==> config.mk <==
export PLATFORM = asap7
export DESIGN_NAME = dsm_dac_v2
export DESIGN_NICKNAME = d
export VERILOG_FILES = /design/src/rtl/dsm_pkg.sv /design/src/rtl/dsm_integrator.sv /design/src/rtl/dsm_dac_v2.sv
export SDC_FILE = /design/constraint.sdc
export NUM_CORES = 1
export LEC_CHECK = 0
export BUFFER_PORTS_ARGS = -buffer_cell BUFx2_ASAP7_75t_R
export CAP_MARGIN = 10
export CORE_ASPECT_RATIO = 1.4
export CORE_MARGIN = 1
export CORE_UTILIZATION = 30
export CORNER = BC
export CTS_BUF_LIST = BUFx8_ASAP7_75t_R
export DETAILED_ROUTE_END_ITERATION = 10
export SLEW_MARGIN = 20
export SYNTH_ARGS = -nofsm -noshare
export SYNTH_HDL_FRONTEND = slang
export SYNTH_SLANG_ARGS = --single-unit
==> constraint.sdc <==
# times in ps, capacitances in fF
create_clock -name clk -period 1078 [get_ports clk]
set_clock_uncertainty 10 [all_clocks]
set_input_delay 215.6 -clock clk [delete_from_list [all_inputs] [get_ports clk]]
set_output_delay 215.6 -clock clk [all_outputs]
set_load 0.5 [all_outputs]
==> src/rtl/dsm_pkg.sv <==
`default_nettype none
// ============================================================================
// Module      : dsm_pkg
// Description : Shared types and constants for the delta-sigma DAC.
//               - dsm_state_t : IDLE / RUN controller states
//               - c_ORDER_MIN / c_ORDER_MAX : legal modulator orders
//               - cnt_width() : counter width for a 0..n-1 count (min 1 bit)
// Revision    : 1.0 - initial release
// ============================================================================
package dsm_pkg;

    typedef enum logic [0:0] {
        IDLE = 1'b0,
        RUN  = 1'b1
    } dsm_state_t;

    localparam int c_ORDER_MIN = 1;
    localparam int c_ORDER_MAX = 2;

    // A counter for 0..n-1 still needs one bit when n == 1.
    function automatic int cnt_width(input int n);
        return (n > 1) ? $clog2(n) : 1;
    endfunction

endpackage
`default_nettype wire

==> src/rtl/dsm_integrator.sv <==
`default_nettype none
// ============================================================================
// Module      : dsm_integrator
// Description : One saturating accumulator stage of the modulator loop.
//               acc_nxt = sat(acc + add_in - fb), registered when en=1.
// Ports       : clk     - clock
//               rst     - asynchronous active-low reset
//               clr     - synchronous clear of the accumulator
//               en      - load acc_nxt into the accumulator
//               add_in  - signed input term (AW bits)
//               fb      - signed feedback term (AW bits)
//               acc_nxt - signed saturated next value (combinational)
//               clip    - acc_nxt was clamped (combinational)
// Revision    : 1.0 - initial release
// ============================================================================
module dsm_integrator #(
    parameter int AW = 20
) (
    input  logic          clk,
    input  logic          rst,
    input  logic          clr,
    input  logic          en,
    input  logic [AW-1:0] add_in,
    input  logic [AW-1:0] fb,
    output logic [AW-1:0] acc_nxt,
    output logic          clip
);

    // Two guard bits hold the raw three-term sum without wrapping.
    localparam int c_SW = AW + 2;
    localparam logic signed [c_SW-1:0] c_MAX = {3'b000, {(AW-1){1'b1}}};
    localparam logic signed [c_SW-1:0] c_MIN = {3'b111, {(AW-1){1'b0}}};

    logic [AW-1:0]          r_acc;
    logic signed [c_SW-1:0] w_sum;

    always_comb begin
        w_sum = $signed({{2{r_acc[AW-1]}}, r_acc})
              + $signed({{2{add_in[AW-1]}}, add_in})
              - $signed({{2{fb[AW-1]}}, fb});
        clip    = 1'b0;
        acc_nxt = w_sum[AW-1:0];
        if (w_sum > c_MAX) begin
            acc_nxt = c_MAX[AW-1:0];
            clip    = 1'b1;
        end else if (w_sum < c_MIN) begin
            acc_nxt = c_MIN[AW-1:0];
            clip    = 1'b1;
        end
    end

    always_ff @(posedge clk or negedge rst) begin
        if (!rst) begin
            r_acc <= '0;
        end else if (clr) begin
            r_acc <= '0;
        end else if (en) begin
            r_acc <= acc_nxt;
        end
    end

endmodule
`default_nettype wire

==> src/rtl/dsm_dac_v2.sv <==
`default_nettype none
// ============================================================================
// Module      : dsm_dac_v2
// Description : 1st/2nd-order delta-sigma DAC with a one-entry sample buffer.
//               A tick occurs every DIV clocks while running; every OSR ticks
//               the buffered sample becomes the active sample.
// Ports       : clk      - clock, rising edge
//               rst      - asynchronous active-low reset
//               enable   - run request (level)
//               s_data   - signed input sample, WIDTH bits
//               s_valid  - s_data valid
//               s_ready  - holding buffer empty, sample can be accepted
//               dsm_out  - registered 1-bit modulator output
//               underrun - sticky: a load tick found the buffer empty
//               sat_flag - sticky: an accumulator clipped
// Revision    : 1.0 - initial release
// ============================================================================
module dsm_dac_v2 import dsm_pkg::*; #(
    parameter int WIDTH = 16,
    parameter int EXT   = 4,
    parameter int ORDER = 2,
    parameter int DIV   = 4,
    parameter int OSR   = 8
) (
    input  logic             clk,
    input  logic             rst,
    input  logic             enable,
    input  logic [WIDTH-1:0] s_data,
    input  logic             s_valid,
    output logic             s_ready,
    output logic             dsm_out,
    output logic             underrun,
    output logic             sat_flag
);

    localparam int c_AW     = WIDTH + EXT;
    localparam int c_STAGES = (ORDER >= c_ORDER_MAX) ? c_ORDER_MAX : c_ORDER_MIN;
    localparam int c_DW     = cnt_width(DIV);
    localparam int c_OW     = cnt_width(OSR);
    localparam logic [c_DW-1:0] c_DIV_LAST = c_DW'(DIV - 1);
    localparam logic [c_OW-1:0] c_OSR_LAST = c_OW'(OSR - 1);
    localparam logic [c_AW-1:0] c_FB_POS   = c_AW'(1) << (WIDTH - 1);
    localparam logic [c_AW-1:0] c_FB_NEG   = ~c_FB_POS + c_AW'(1);

    dsm_state_t        r_state;
    dsm_state_t        w_state_nxt;
    logic              w_run;
    logic              w_start;
    logic              w_tick;
    logic              w_step;
    logic              w_stop;
    logic              w_clr;
    logic              w_load;
    logic              w_take;
    logic              w_xfer;
    logic [c_DW-1:0]   r_div;
    logic [c_OW-1:0]   r_osr;
    logic [WIDTH-1:0]  r_buf;
    logic              r_buf_full;
    logic [WIDTH-1:0]  r_active;
    logic [WIDTH-1:0]  w_x;
    logic [c_AW-1:0]   w_x_ext;
    logic [c_AW-1:0]   w_fb;
    logic [c_AW-1:0]   w_acc_nxt [c_STAGES];
    logic [c_STAGES-1:0] w_clip;
    logic              r_dsm;
    logic              r_under;
    logic              r_sat;

    // ---------------- controller: state register ----------------
    always_ff @(posedge clk or negedge rst) begin
        if (!rst) begin
            r_state <= IDLE;
        end else begin
            r_state <= w_state_nxt;
        end
    end

    // ---------------- controller: next state ----------------
    always_comb begin
        w_state_nxt = r_state;
        case (r_state)
            IDLE:    if (enable) w_state_nxt = RUN;
            RUN:     if (w_tick && !enable) w_state_nxt = IDLE;
            default: w_state_nxt = IDLE;
        endcase
    end

    // ---------------- controller: outputs ----------------
    // The tick that notices enable=0 only shuts down; it does no load or
    // integration, so the buffered sample survives for the next run.
    always_comb begin
        w_run   = (r_state == RUN);
        w_start = (r_state == IDLE) && enable;
        w_tick  = w_run && (r_div == c_DIV_LAST);
        w_step  = w_tick && enable;
        w_stop  = w_tick && !enable;
        w_clr   = !w_run || w_stop;
        w_load  = w_step && (r_osr == '0);
    end

    // ---------------- tick / load counters ----------------
    always_ff @(posedge clk or negedge rst) begin
        if (!rst) begin
            r_div <= '0;
            r_osr <= '0;
        end else begin
            if (w_clr || w_tick) begin
                r_div <= '0;
            end else begin
                r_div <= r_div + c_DW'(1);
            end
            if (w_clr) begin
                r_osr <= '0;
            end else if (w_step) begin
                r_osr <= (r_osr == c_OSR_LAST) ? '0 : r_osr + c_OW'(1);
            end
        end
    end

    // ---------------- holding buffer and active sample ----------------
    // A transfer needs an empty buffer and a load consumes only a full one,
    // so the two never act on the buffer in the same cycle.
    assign w_xfer  = s_valid && !r_buf_full;
    assign w_take  = w_load && r_buf_full;
    assign s_ready = !r_buf_full;

    always_ff @(posedge clk or negedge rst) begin
        if (!rst) begin
            r_buf      <= '0;
            r_buf_full <= 1'b0;
            r_active   <= '0;
        end else begin
            if (w_xfer) begin
                r_buf      <= s_data;
                r_buf_full <= 1'b1;
            end else if (w_take) begin
                r_buf_full <= 1'b0;
            end
            if (w_take) begin
                r_active <= r_buf;
            end
        end
    end

    // The load tick already integrates the newly loaded sample.
    assign w_x     = w_take ? r_buf : r_active;
    assign w_x_ext = {{EXT{w_x[WIDTH-1]}}, w_x};
    assign w_fb    = r_dsm ? c_FB_POS : c_FB_NEG;

    // ---------------- integrator chain ----------------
    for (genvar k = 0; k < c_STAGES; k++) begin : g_stage
        logic [c_AW-1:0] w_add;
        if (k == 0) begin : g_first
            assign w_add = w_x_ext;
        end else begin : g_chain
            assign w_add = w_acc_nxt[k-1];
        end
        dsm_integrator #(
            .AW (c_AW)
        ) u_integrator (
            .clk     (clk),
            .rst     (rst),
            .clr     (w_clr),
            .en      (w_step),
            .add_in  (w_add),
            .fb      (w_fb),
            .acc_nxt (w_acc_nxt[k]),
            .clip    (w_clip[k])
        );
    end

    // ---------------- output bit and sticky flags ----------------
    always_ff @(posedge clk or negedge rst) begin
        if (!rst) begin
            r_dsm   <= 1'b0;
            r_under <= 1'b0;
            r_sat   <= 1'b0;
        end else begin
            if (w_clr) begin
                r_dsm <= 1'b0;
            end else if (w_step) begin
                r_dsm <= ~w_acc_nxt[c_STAGES-1][c_AW-1];
            end
            if (w_start) begin
                r_under <= 1'b0;
            end else if (w_load && !r_buf_full) begin
                r_under <= 1'b1;
            end
            if (w_start) begin
                r_sat <= 1'b0;
            end else if (w_step && (|w_clip)) begin
                r_sat <= 1'b1;
            end
        end
    end

    assign dsm_out  = r_dsm;
    assign underrun = r_under;
    assign sat_flag = r_sat;

endmodule
`default_nettype wire

* Word-level counts from Yosys, hierarchy flattened
Index checks and enable logic that the tools add are counted.
Operators by class: add/subtract/negate cells 6, order comparisons 4, equal/unequal tests 2, muxes and demuxes 29, bitwise gates (word level) 2, reductions and logical operators 20
Operators with widths (count):
- 20-bit two-way mux | 9
- 22-bit by 20-bit > comparator with 1-bit output, second input constant | 2
- 22-bit by 20-bit < comparator with 1-bit output, second input constant | 2
- 21-bit by 20-bit subtractor with 22-bit output | 2
- 20-bit by 16-bit adder with 21-bit output | 1
- 20-bit by 20-bit adder with 21-bit output | 1
- 16-bit two-way mux | 1
- 1-bit two-way mux | 14
- 1-bit logical AND | 9
- 3-bit two-way mux | 3
- 2-bit nonzero test | 4
- 3-bit by 1-bit adder with 3-bit output, second input constant | 1
- 3-bit == test, second input constant | 1
- 1-bit zero test | 3
- 3-bit zero test | 1
- 2-bit by 1-bit adder with 2-bit output, second input constant | 1
- 2-bit == test, second input constant | 1
- 1-bit logical OR | 2
- 2-bit two-way mux | 1
- 1-bit NOT | 2
- 1-bit case mux with 2 select lines | 1
- 2-bit OR reduction | 1
Word-level totals: flip-flop bits (word level) 82, input port bits 20, output and inout port bits 4, logic and storage cells 74

* Depth between registers and ports, before layout
Gate-level depths: netlist of run 1.
word-level depth 20, gate-level depth with buffers 35, depth with buffers taken out 27

* Modules after synthesis
From an unflattened synthesis of run 1, not the netlist that was laid out.
Unflattened totals: cells, all modules 751, area total of the unflattened synthesis 103.591 um^2
By module, submodules not included:
- dsm_integrator | instances 2, cells each 297, area each 38.316 um^2, sequential area each 7.582 um^2
- dsm_dac_v2 | instances 1, cells each 157, area each 26.958 um^2, sequential area each 15.921 um^2

* Least setup slack after synthesis of run 1
OpenSTA, ideal clock, no wires.
path type input port to flip-flop, start input port enable, end register g_stage[1].u_integrator.r_acc[11], arrival time 961.3 ps, path slack 101.0 ps, cell stages on the path 35, buffers on the path 8, path through INVx1 > OR5x2 > BUFx6f > BUFx6f > OA21x2 > OR2x2 > BUFx2 > INVx2 > FAx1 > INVx1 > AND2x2 > NAND3x1 > AND4x1 > AO221x1 > OA31x2 > XOR2x2 > AO21x1 > BUFx6f > BUFx4f > BUFx3 > BUFx2 > OA21x2 > XNOR2x2 > OR2x2 > FAx1 > AO211x2 > AO31x2 > OA31x2 > OA211x2 > OA21x2 > OA21x2 > OA31x2 > BUFx6f > OAI21x1 > AO32x1
On the way: word-level cells in the longest chain between the ends 16, elaborated cells on any way between the ends 22
Ends and longest elaborated chain:
- from (decl) | RTL line dsm_dac_v2.sv:27 | input logic enable,
- 1-bit logical AND * | RTL line dsm_dac_v2.sv:96 | w_step = w_tick && enable;
- 1-bit logical AND * | RTL line dsm_dac_v2.sv:99 | w_load = w_step && (r_osr == '0);
- 1-bit logical AND * | RTL line dsm_dac_v2.sv:125 | assign w_take = w_load && r_buf_full;
- 16-bit two-way mux *
- via g_stage[0].u_integrator.add_in[15] | RTL line dsm_integrator.sv:23 | input logic [AW-1:0] add_in,
- 20-bit by 16-bit adder with 21-bit output * | RTL line dsm_integrator.sv:39 | + $signed({{2{add_in[AW-1]}}, add_in})
- 21-bit by 20-bit subtractor with 22-bit output * | RTL line dsm_integrator.sv:40 | - $signed({{2{fb[AW-1]}}, fb});
- 22-bit by 20-bit < comparator with 1-bit output | RTL line dsm_integrator.sv:46 | end else if (w_sum < c_MIN) begin
- 20-bit two-way mux | RTL line dsm_integrator.sv:46
- 20-bit two-way mux * | RTL line dsm_integrator.sv:43 | if (w_sum > c_MAX) begin
- 20-bit by 20-bit adder with 21-bit output * | RTL line dsm_integrator.sv:39
- 21-bit by 20-bit subtractor with 22-bit output * | RTL line dsm_integrator.sv:40
- 22-bit by 20-bit < comparator with 1-bit output | RTL line dsm_integrator.sv:46
- 20-bit two-way mux | RTL line dsm_integrator.sv:46
- 20-bit two-way mux * | RTL line dsm_integrator.sv:43
- 20-bit two-way mux * | RTL line dsm_integrator.sv:57 | end else if (en) begin
- 20-bit two-way mux * | RTL line dsm_integrator.sv:55 | end else if (clr) begin
- to (signal assigned) | RTL line dsm_integrator.sv:58 | r_acc <= acc_nxt;
- to (decl) | RTL line dsm_integrator.sv:34 | logic [AW-1:0] r_acc;
The timed path passes the listed nets; every way through them passes the cells marked *. The select of a mux whose other input is x is not followed. A chain may end at the register's enable or synchronous reset.

* Final worst setup path of run 1
start input port enable, end register g_stage[1].u_integrator.r_acc[8]
On the way: word-level cells in the longest chain between the ends 16, elaborated cells on any way between the ends 22
Ends and longest elaborated chain (RTL line):
- 1-bit logical AND | dsm_dac_v2.sv:96
- 1-bit logical AND | dsm_dac_v2.sv:99
- 1-bit logical AND | dsm_dac_v2.sv:125
- 16-bit two-way mux
- 20-bit by 16-bit adder with 21-bit output | dsm_integrator.sv:39
- 21-bit by 20-bit subtractor with 22-bit output | dsm_integrator.sv:40
- 22-bit by 20-bit < comparator with 1-bit output | dsm_integrator.sv:46
- 20-bit two-way mux | dsm_integrator.sv:46
- 20-bit two-way mux | dsm_integrator.sv:43
- 20-bit by 20-bit adder with 21-bit output | dsm_integrator.sv:39
- 21-bit by 20-bit subtractor with 22-bit output | dsm_integrator.sv:40
- 22-bit by 20-bit < comparator with 1-bit output | dsm_integrator.sv:46
- 20-bit two-way mux | dsm_integrator.sv:46
- 20-bit two-way mux | dsm_integrator.sv:43
- 20-bit two-way mux | dsm_integrator.sv:57
- 20-bit two-way mux | dsm_integrator.sv:55
Parallel ways exist; a longest one is shown, timed or not. The select of a mux whose other input is x is not followed.

==> results of run 1 <==
state kept, by name, indices dropped and copies added (netlist names):
signal,flops
g_stage.u_integrator.r_acc,40
r_active,16
r_buf,16
r_osr,3
r_div,2
dsm_out,1
r_buf_full,1
r_state,1
sat_flag,1
underrun,1
stage by stage:
step	hold WS (ps)	utilization	instance area, um^2
global route	33.3	0.322	144
finish	31.6	0.322	144
floorplan	30.1	-	139
global placement	31.2	0.317	141
CTS	32.0	0.322	144
detailed placement	31.8	0.317	141
cell usage in the layout, fill, tap and decap left out, types with 15 or more instances in the layout:
cell / n
AO21x1: 100
DFFASRHQNx1: 82
TIEHIx1: 82
NAND2x1: 69
AND3x1: 60
XNOR2x2: 59
INVx1: 55
AND2x2: 51
OR3x1: 50
OA21x2: 49
OR2x2: 36
OAI21x1: 36
AO32x1: 34
NOR2x1: 29
AND4x1: 27
AOI21x1: 27
OR4x1: 27
BUFx2: 23
XOR2x2: 19
OAI22x1: 18
NAND3x1: 15
worst register-to-register path: cells and delay by family, from the launching register on:
| kind | cells | stage delay (ps) |
|---|---|---|
| xor+xnor | 2 | 72 |
| buf+inv | 2 | 33 |
| compound gates | 11 | 349 |
| simple gates | 8 | 301 |
| flops | 1 | 51 |
| fa+ha+maj | 1 | 58 |
area by class of cell:
| type | instances | area (um^2) | share of cell area |
|---|---|---|---|
| clock buffers | 12 | 2.10 | 0.0146 |
| clock inverters | 4 | 0.379 | 0.00264 |
| inverters | 57 | 2.52 | 0.0176 |
| multi-input cells | 838 | 95.8 | 0.667 |
| flip-flops and latches | 82 | 31.1 | 0.217 |
| well taps | 184 | 5.37 | 0.0374 |
| tie cells | 82 | 3.59 | 0.0250 |
| repair buffers | 34 | 2.70 | 0.0188 |
logic make-up after synthesis:
| group | share of synthesized area |
|---|---|
| DFF | 0.229 |
| other | 0.000322 |
| and+or+nand+nor | 0.275 |
| xor gates and xnor gates | 0.0974 |
| AOI/OAI and AO/OA | 0.311 |
| adders and majority gates | 0.0221 |
| buffers and inverters | 0.0644 |
layer usage:
metal	up-vias	track usage
M1	3864	-
M2	5898	0.143
M3	415	0.152
M4	41	0.00880
M5	0	0.0186
M6	0	0
M7	-	0
path summary, 6_finish.rpt:
| kind | startpoint | endpoint | slack [ps] | cells after the start |
|---|---|---|---|---|
| min reg2reg | r_active[13]$_DFF_PN0_ | r_active[13]$_DFF_PN0_ | 32 | 1 |
| max reg2reg | r_div[0]$_DFF_PN0_ | g_stage[1].u_integrator.r_acc[8]$_DFFE_PN0P_ | 189 | 24 |
| min in group asynchronous | rst | r_osr[1]$_DFFE_PN0P_ | 175 | 1 |
| min | r_active[13]$_DFF_PN0_ | r_active[13]$_DFF_PN0_ | 32 | 1 |
| max | enable | g_stage[1].u_integrator.r_acc[8]$_DFFE_PN0P_ | 98 | 25 |
| max in group asynchronous | rst | g_stage[0].u_integrator.r_acc[6]$_DFFE_PN0P_ | 776 | 2 |
==> summary.txt, run 1 <==
Outcome
  – Status: completed

Global route
  – Vias in the first global route: 9226
  – Total track usage: 0.0671
  – First-pass GRT wire length: 4.74 mm
  – GR Overflow Total: 0
  – Largest net degree at the start of global routing: 54

Clock network
  – CTS tree: built
  – Sink Count: 82
  – Clock latency on the worst-skew pair: 44 ps
  – CTS Buf Count: 9
  – CTS root buf: BUFx8
  – Setup bufs post-CTS: 0
  – Hold Buf Count CTS: 0
  – Max Root-Sink Buffers: 2
  – Post-CTS sizing: 0
  – Clk slew on worst S/H paths: 13 ps
  – CTS H-tree depth: 3

Floorplan
  – Core area: 445 um^2
  – Die Height: 27.2 um
  – Die area: 542 um^2
  – # rows: 92
  – IO Pins: 24
  – Initial core utilization: 0.305
  – Die width: 20.0 um

Final layout
  – # diodes: 0
  – Filler-free cell count of the finished design: 1293
  – Ratio of cells with drive above 1 in the final layout: 0.300
  – # fillers: 2090
  – Fin nets: 1131
  – Synth-to-Final Area Change: 5.80%

Detailed routing
  – Residual DRC count: 0
  – Via count: 10218
  – WL per Instance: 2.33 um
  – DR top layer: M5
  – Vias per inst: 7.90
  – Total iterations of the first detailed-routing run: 5
  – M3 Wirelength: 1.65 mm
  – Final WL: 3.01 mm
  – ANT nets after route: 0
  – M4 WL: 170 um
  – DR iter-0 viols: 192
  – Wl on M2: 1.12 mm

Place
  – Routability Congestion: 0.589
  – Placed insts: 1277
  – Post-DP HPWL: 2.30 mm
  – Dpl ws: 65.7 ps
  – IO Port Bufs: 23

Setup path
  – Crit path kind: in2reg
  – CP max FO: 33
  – Slowest stage delay, CP: 59 ps
  – CP dominant cell by count: AO21x1
  – Slowest-stage cell, CP: AO33x2
  – WP data arrival: 997 ps
  – Worst Path Required: 1095 ps
  – CP top delay family: compound AO/OA/AOI/OAI gates
  – Crit path buf inv count: 4
  – Startpoint types: input pin
  – CP Capture Type: flop

Timing
  – Crit path time final: 980 ps
  – Crit share post-route: 0.909
  – FMAX: 1020 MHz
  – Hold Fails Final Rpt: 0
  – TNS Setup: 0 ps
  – Worst Tran Pin Value: 208 ps
  – Pins Over Slew Limit: 0
  – Relative slew margins: 0.349
  – Worst Slack Setup Final: 97.9 ps
  – RSZ-0062 raised after global routing: false
  – Final setup fails: 0

Yosys
  – Synth Flop Type: DFFASRHQNx1
  – Sequential share of the synthesized area: 0.229
  – Synth area leader: DFFASRHQNx1
  – Cells after Synth: 1050
  – Ys async rst share: 1.00
  – Synth cell types: 52
  – Post-synth top cells: AO21x1, DFFASRHQNx1, NAND2x1, AND3x1, XNOR2x2
  – FF+latch count, synth: 82
  – Most common cell in the netlist: AO21x1
  – Post-synth top area share: 0.229
  – Top cells by area, synth: DFFASRHQNx1, XNOR2x2, AO21x1, NAND2x1, AND3x1
  – Syn Area/Cell: 0.129 um^2
  – Mapped cell area: 136 um^2
  – Yosys warns: 1

Job
  – MaxCap Viol Count: 0

Worst hold path
  – Worst hold-check path type: reg2reg
Power of run 1 is not shown: default switching activity piles up to over one toggle a cycle in this logic, so the estimate is an artifact.
==> inputs of run 2 (changes only) <==
==> constraint.sdc (replaced) <==
# times in ps, capacitances in fF
create_clock -name clk -period 1190 [get_ports clk]
set_clock_uncertainty 10 [all_clocks]
set_input_delay 238 -clock clk [delete_from_list [all_inputs] [get_ports clk]]
set_output_delay 238 -clock clk [all_outputs]
set_load 0.5 [all_outputs]
==> run 2 against run 1 <==
  * Cell count down 0.23%
  * Via count fell by 0.90%
  * Cell area is essentially flat
  * Critical path depth up 2
  * Hold slack worse by 0.22 ps
  * Die area is the same
  * Flip-flop and latch count unchanged
  * Core utilization about the same
==> summary.txt, run 2 (same netlist as run 1, synthesis figures left out) <==
Outcome
  – Status: completed (unchanged)

Floorplan
  – IO Pins: 24 (unchanged)
  – Die area: 542 um^2 (unchanged)
  – Core area: 445 um^2 (unchanged)
  – Die width: 20.0 um (unchanged)
  – Initial core utilization: 0.305 (unchanged)
  – # rows: 92 (unchanged)
  – Die Height: 27.2 um (unchanged)

Detailed routing
  – Vias per inst: 7.85 (was 7.90)
  – Total iterations of the first detailed-routing run: 5 (unchanged)
  – ANT nets after route: 0 (unchanged)
  – Via count: 10126 (was 10218)
  – Residual DRC count: 0 (unchanged)
  – Final WL: 3.04 mm (was 3.01 mm)
  – WL per Instance: 2.36 um (was 2.33 um)
  – DR iter-0 viols: 329 (was 192)

Final layout
  – Ratio of cells with drive above 1 in the final layout: 0.298 (was 0.300)
  – Max FFs per register: 40 (unchanged)
  – Most common cell after layout, fill and taps aside: AO21x1 (unchanged)
  – Top Registers: g_stage.u_integrator.r_acc: 40 flops, r_active: 16 flops, r_buf: 16 flops (unchanged)
  – Biggest register: g_stage.u_integrator.r_acc (unchanged)
  – Fin nets: 1129 (was 1131)
  – Synth-to-Final Area Change: 5.71% (was 5.80%)
  – # diodes: 0 (unchanged)
  – Most frequent cells in the layout: AO21x1, DFFASRHQNx1, TIEHIx1 (unchanged)

Setup path
  – CP max FO: 54 (was 33)
  – CP Capture Type: flop (unchanged)
  – Worst Path Required: 1208 ps (was 1095 ps)
  – Startpoint types: input pin (unchanged)
  – Crit path buf inv count: 4 (unchanged)
  – CP top delay family: compound AO/OA/AOI/OAI gates (unchanged)
  – Slowest-stage cell, CP: FAx1 (was AO33x2)
  – Crit path kind: in2reg (unchanged)
  – R2R Path Start: r_state$_DFF_PN0_ (was r_div[0]$_DFF_PN0_)
  – Slowest stage delay, CP: 78 ps (was 59 ps)
  – Crit path launch: enable (unchanged)
  – WP data arrival: 1036 ps (was 997 ps)
  – CP dominant cell by count: AO21x1 (unchanged)

Timing
  – Worst Tran Pin Value: 222 ps (was 208 ps)
  – TNS Setup: 0 ps (unchanged)
  – Crit share post-route: 0.855
  – Pins Over Slew Limit: 0 (unchanged)
  – RSZ-0062 raised after global routing: false (unchanged)
  – Crit path time final: 1018 ps
  – FMAX: 982 MHz
  – Relative slew margins: 0.305 (was 0.349)
  – Final setup fails: 0 (unchanged)
  – Hold Fails Final Rpt: 0 (unchanged)

Clock network
  – Setup bufs post-CTS: 0 (unchanged)
  – Sink Count: 82 (unchanged)
  – CTS Buf Count: 9 (unchanged)
  – Post-CTS sizing: 0 (unchanged)
  – CTS tree: built (unchanged)
  – CTS root buf: BUFx8 (unchanged)
  – Clk slew on worst S/H paths: 13 ps (about the same)
  – CTS H-tree depth: 3 (unchanged)
  – Clock latency on the worst-skew pair: 45 ps (was 44 ps)
  – Max Root-Sink Buffers: 2 (unchanged)
  – Hold Buf Count CTS: 0 (unchanged)

Global route
  – First-pass GRT wire length: 4.72 mm (was 4.74 mm)
  – Vias in the first global route: 9043 (was 9226)
  – Largest net degree at the start of global routing: 55 (was 54)
  – Total track usage: 0.0671 (about the same)
  – GR Overflow Total: 0 (unchanged)

Job
  – MaxCap Viol Count: 0 (unchanged)

Place
  – IO Port Bufs: 23 (unchanged)
  – Post-DP HPWL: 2.30 mm (about the same)
  – Routability Congestion: 0.598 (was 0.589)

Worst hold path
  – Worst hold-check path type: reg2reg (unchanged)
  – Hold wc startpoint: r_active[4]$_DFF_PN0_ (was r_active[13]$_DFF_PN0_)
run 2: metal layers:
layer | up-vias | part of all wire | wire length, um | track usage
M7 | - | 0 | 0 | 0
M6 | 0 | 0 | 0 | 0
M5 | 0 | 0.018 | 54 | 0.0175
M4 | 28 | 0.058 | 175 | 0.00582
M3 | 469 | 0.56 | 1720 | 0.157
M2 | 5772 | 0.36 | 1090 | 0.140
M1 | 3857 | - | - | -
run 2: path summary, 6_finish.rpt:
path                                                           endpoint  slack (ps)  cells past startpoint
setup / recovery           g_stage[1].u_integrator.r_acc[7]$_DFFE_PN0P_         172                     27
hold / removal                                    r_active[4]$_DFF_PN0_          31                      1
setup reg to reg           g_stage[1].u_integrator.r_acc[7]$_DFFE_PN0P_         225                     27
hold reg to reg                                   r_active[4]$_DFF_PN0_          31                      1
max in group asynchronous                         r_active[8]$_DFF_PN0_         863                      2
min in group asynchronous                            r_div[1]$_DFF_PN0_         209                      1
run 2: through the flow:
step / instance area [um^2] / utilization / std cells / setup slack [ps] / hold slack, ps
after detailed placement: 141 / 0.317 / 1275 / 136 / 31.6
after global placement: 141 / 0.317 / 1275 / 150 / 31.1
after CTS: 143 / 0.322 / 1290 / 180 / 31.9
after floorplan: 139 / - / 1131 / 191 / 30.1
after global routing: 143 / 0.322 / 1290 / 152 / 33.0
final: 143 / 0.322 / 1290 / 172 / 31.4
run 2: cell type report:
class	instances	area, um^2
Sequential cell	82	31.1
Tie cell	82	3.59
Timing Repair Buffer	32	2.64
Tap cell	184	5.37
Clock inverter	5	0.656
Multi-Input combinational cell	838	95.8
Clock buffer	10	1.75
Inverter	57	2.52
Fill cell	2101	302
Power of run 2 is left out for the same reason.
==> inputs of run 3 (changes only) <==
--- a/config.mk
+++ b/config.mk
@@ -6,13 +6,14 @@
 export NUM_CORES = 1
 export LEC_CHECK = 0
 export BUFFER_PORTS_ARGS = -buffer_cell BUFx2_ASAP7_75t_R
-export CAP_MARGIN = 10
+export CAP_MARGIN = 20
 export CORE_ASPECT_RATIO = 1.4
 export CORE_MARGIN = 1
 export CORE_UTILIZATION = 30
 export CORNER = BC
 export CTS_BUF_LIST = BUFx8_ASAP7_75t_R
 export DETAILED_ROUTE_END_ITERATION = 10
+export RECOVER_POWER = 100
 export SLEW_MARGIN = 20
 export SYNTH_ARGS = -nofsm -noshare
 export SYNTH_HDL_FRONTEND = slang
==> run 3 against run 2 <==
  * Cell count stayed put
  * Cell area fell by 0.16%
  * Setup slack lost 70 ps
  * First-iteration DRC count decreased by 12%
  * Die area is the same
  * Register-to-register slack lost 71 ps
  * Global-route usage is the same
  * Critical path depth rose by 1
  * Hold slack about the same
  * Largest cell class unchanged
==> summary.txt, run 3 (same netlist as run 1, synthesis figures left out) <==
Outcome
  – Status: completed (unchanged)

Setup path
  – Crit path kind: in2reg (unchanged)
  – Startpoint types: input pin (unchanged)
  – Worst Reg-to-Reg Cells: 28 (was 27)
  – CP max FO: 54 (unchanged)
  – Worst r2r dst: g_stage[1].u_integrator.r_acc[8]$_DFFE_PN0P_ (was g_stage[1].u_integrator.r_acc[7]$_DFFE_PN0P_)
  – CP Capture Type: flop (unchanged)
  – Slowest stage delay, CP: 66 ps (was 78 ps)
  – Crit path buf inv count: 6 (was 4)
  – Internal reg-to-reg setup slack: 155 ps (was 225 ps)
  – R2R Path Start: r_state$_DFF_PN0_ (unchanged)
  – Worst Path Required: 1217 ps (was 1208 ps)
  – CP top delay family: compound AO/OA/AOI/OAI gates (unchanged)
  – WP data arrival: 1115 ps (was 1036 ps)
  – CP dominant cell by count: BUFx2 (was AO21x1)
  – Slowest-stage cell, CP: FAx1 (unchanged)

Clock network
  – CTS tree: built (unchanged)
  – CTS Buf Count: 9 (unchanged)
  – Max Root-Sink Buffers: 2 (unchanged)
  – CTS root buf: BUFx8 (unchanged)
  – Post-CTS sizing: 0 (unchanged)
  – CTS H-tree depth: 3 (unchanged)
  – Clk slew on worst S/H paths: 13 ps (about the same)
  – Hold Buf Count CTS: 0 (unchanged)
  – Setup bufs post-CTS: 0 (unchanged)
  – Sink Count: 82 (unchanged)
  – Clock latency on the worst-skew pair: 45 ps (about the same)

Final layout
  – # diodes: 0 (unchanged)
  – Ratio of cells with drive above 1 in the final layout: 0.297 (was 0.298)
  – Top Registers: g_stage.u_integrator.r_acc: 40 flops, r_active: 16 flops, r_buf: 16 flops (unchanged)
  – Synth-to-Final Area Change: 5.54% (was 5.71%)
  – # fillers: 2103 (was 2101)
  – Most common cell after layout, fill and taps aside: AO21x1 (unchanged)
  – Biggest register: g_stage.u_integrator.r_acc (unchanged)
  – Most frequent cells in the layout: AO21x1, DFFASRHQNx1, TIEHIx1 (unchanged)
  – Fin nets: 1129 (unchanged)
  – Max FFs per register: 40 (unchanged)

Global route
  – Total track usage: 0.0671 (unchanged)
  – First-pass GRT wire length: 4.72 mm (unchanged)
  – Largest net degree at the start of global routing: 55 (unchanged)
  – GR Overflow Total: 0 (unchanged)
  – Vias in the first global route: 9043 (unchanged)

Timing
  – Hold Fails Final Rpt: 0 (unchanged)
  – Relative slew margins: 0.304 (was 0.305)
  – Crit share post-route: 0.914 (was 0.855)
  – FMAX: 919 MHz (was 982 MHz)
  – Crit path time final: 1088 ps (was 1018 ps)
  – Pins Over Slew Limit: 0 (unchanged)
  – Final setup fails: 0 (unchanged)
  – RSZ-0062 raised after global routing: false (unchanged)
  – TNS Setup: 0 ps (unchanged)
  – Worst Tran Pin Value: 223 ps (was 222 ps)

Worst hold path
  – Hold wc startpoint: r_active[4]$_DFF_PN0_ (unchanged)
  – Worst hold-check path type: reg2reg (unchanged)
  – Hold Path Stages: 1 (unchanged)
  – Hold EP: r_active[4]$_DFF_PN0_ (unchanged)

Detailed routing
  – Via count: 10153 (was 10126)
  – WL per Instance: 2.35 um (was 2.36 um)
  – Vias per inst: 7.87 (was 7.85)
  – ANT nets after route: 0 (unchanged)
  – Residual DRC count: 0 (unchanged)
  – DR iter-0 viols: 289 (was 329)
  – Total iterations of the first detailed-routing run: 4 (was 5)
  – Final WL: 3.04 mm (about the same)

Floorplan
  – IO Pins: 24 (unchanged)
  – Core area: 445 um^2 (unchanged)
  – Die Height: 27.2 um (unchanged)
  – Die area: 542 um^2 (unchanged)
  – Die width: 20.0 um (unchanged)
  – Initial core utilization: 0.305 (unchanged)
  – # rows: 92 (unchanged)

Place
  – Post-DP HPWL: 2.30 mm (unchanged)
  – IO Port Bufs: 23 (unchanged)
  – Routability Congestion: 0.598 (unchanged)

Job
  – MaxCap Viol Count: 0 (unchanged)
run 3: per-stage QoR:
step	instances	area, um^2	util	hold WS (ps)	setup WS, ps
floorplan	1131	139	-	30.1	191
global placement	1275	141	0.317	31.1	150
detailed placement	1275	141	0.317	31.6	136
CTS	1290	143	0.322	31.9	180
global route	1290	143	0.321	33.0	77.9
finish	1290	143	0.321	31.4	102
run 3: how the worst max path moves through the flow:
stage	from	depth (start not counted)	slack [ps]	to
final	enable	28	102	g_stage[1].u_integrator.r_acc[8]$_DFFE_PN0P_
after global placement	enable	27	150	g_stage[1].u_integrator.r_acc[8]$_DFFE_PN0P_
after floorplan	enable	35	191	g_stage[1].u_integrator.r_acc[11]$_DFFE_PN0P_
after detailed placement	enable	27	136	g_stage[1].u_integrator.r_acc[8]$_DFFE_PN0P_
after global routing	enable	28	78	g_stage[1].u_integrator.r_acc[8]$_DFFE_PN0P_
after CTS	enable	27	180	g_stage[1].u_integrator.r_acc[8]$_DFFE_PN0P_
run 3: layout make-up:
class / count / area (um^2) / area share
Tap cell: 184 / 5.37 / 0.0375
Inverter: 57 / 2.49 / 0.0174
Multi-Input combinational cell: 838 / 95.8 / 0.669
Tie cell: 82 / 3.59 / 0.0251
Sequential cell: 82 / 31.1 / 0.217
Clock inverter: 5 / 0.656 / 0.00458
Timing Repair Buffer: 32 / 2.43 / 0.0170
Clock buffer: 10 / 1.75 / 0.0122
run 3: per-layer routing:
layer	track usage	up-vias	wire length, um
M4	0.00582	34	163
M5	0.0175	4	53
M1	-	3857	-
M6	0	4	0
M2	0.140	5822	1100
M3	0.157	432	1710
M7	0	-	8
Power of run 3 is left out for the same reason.
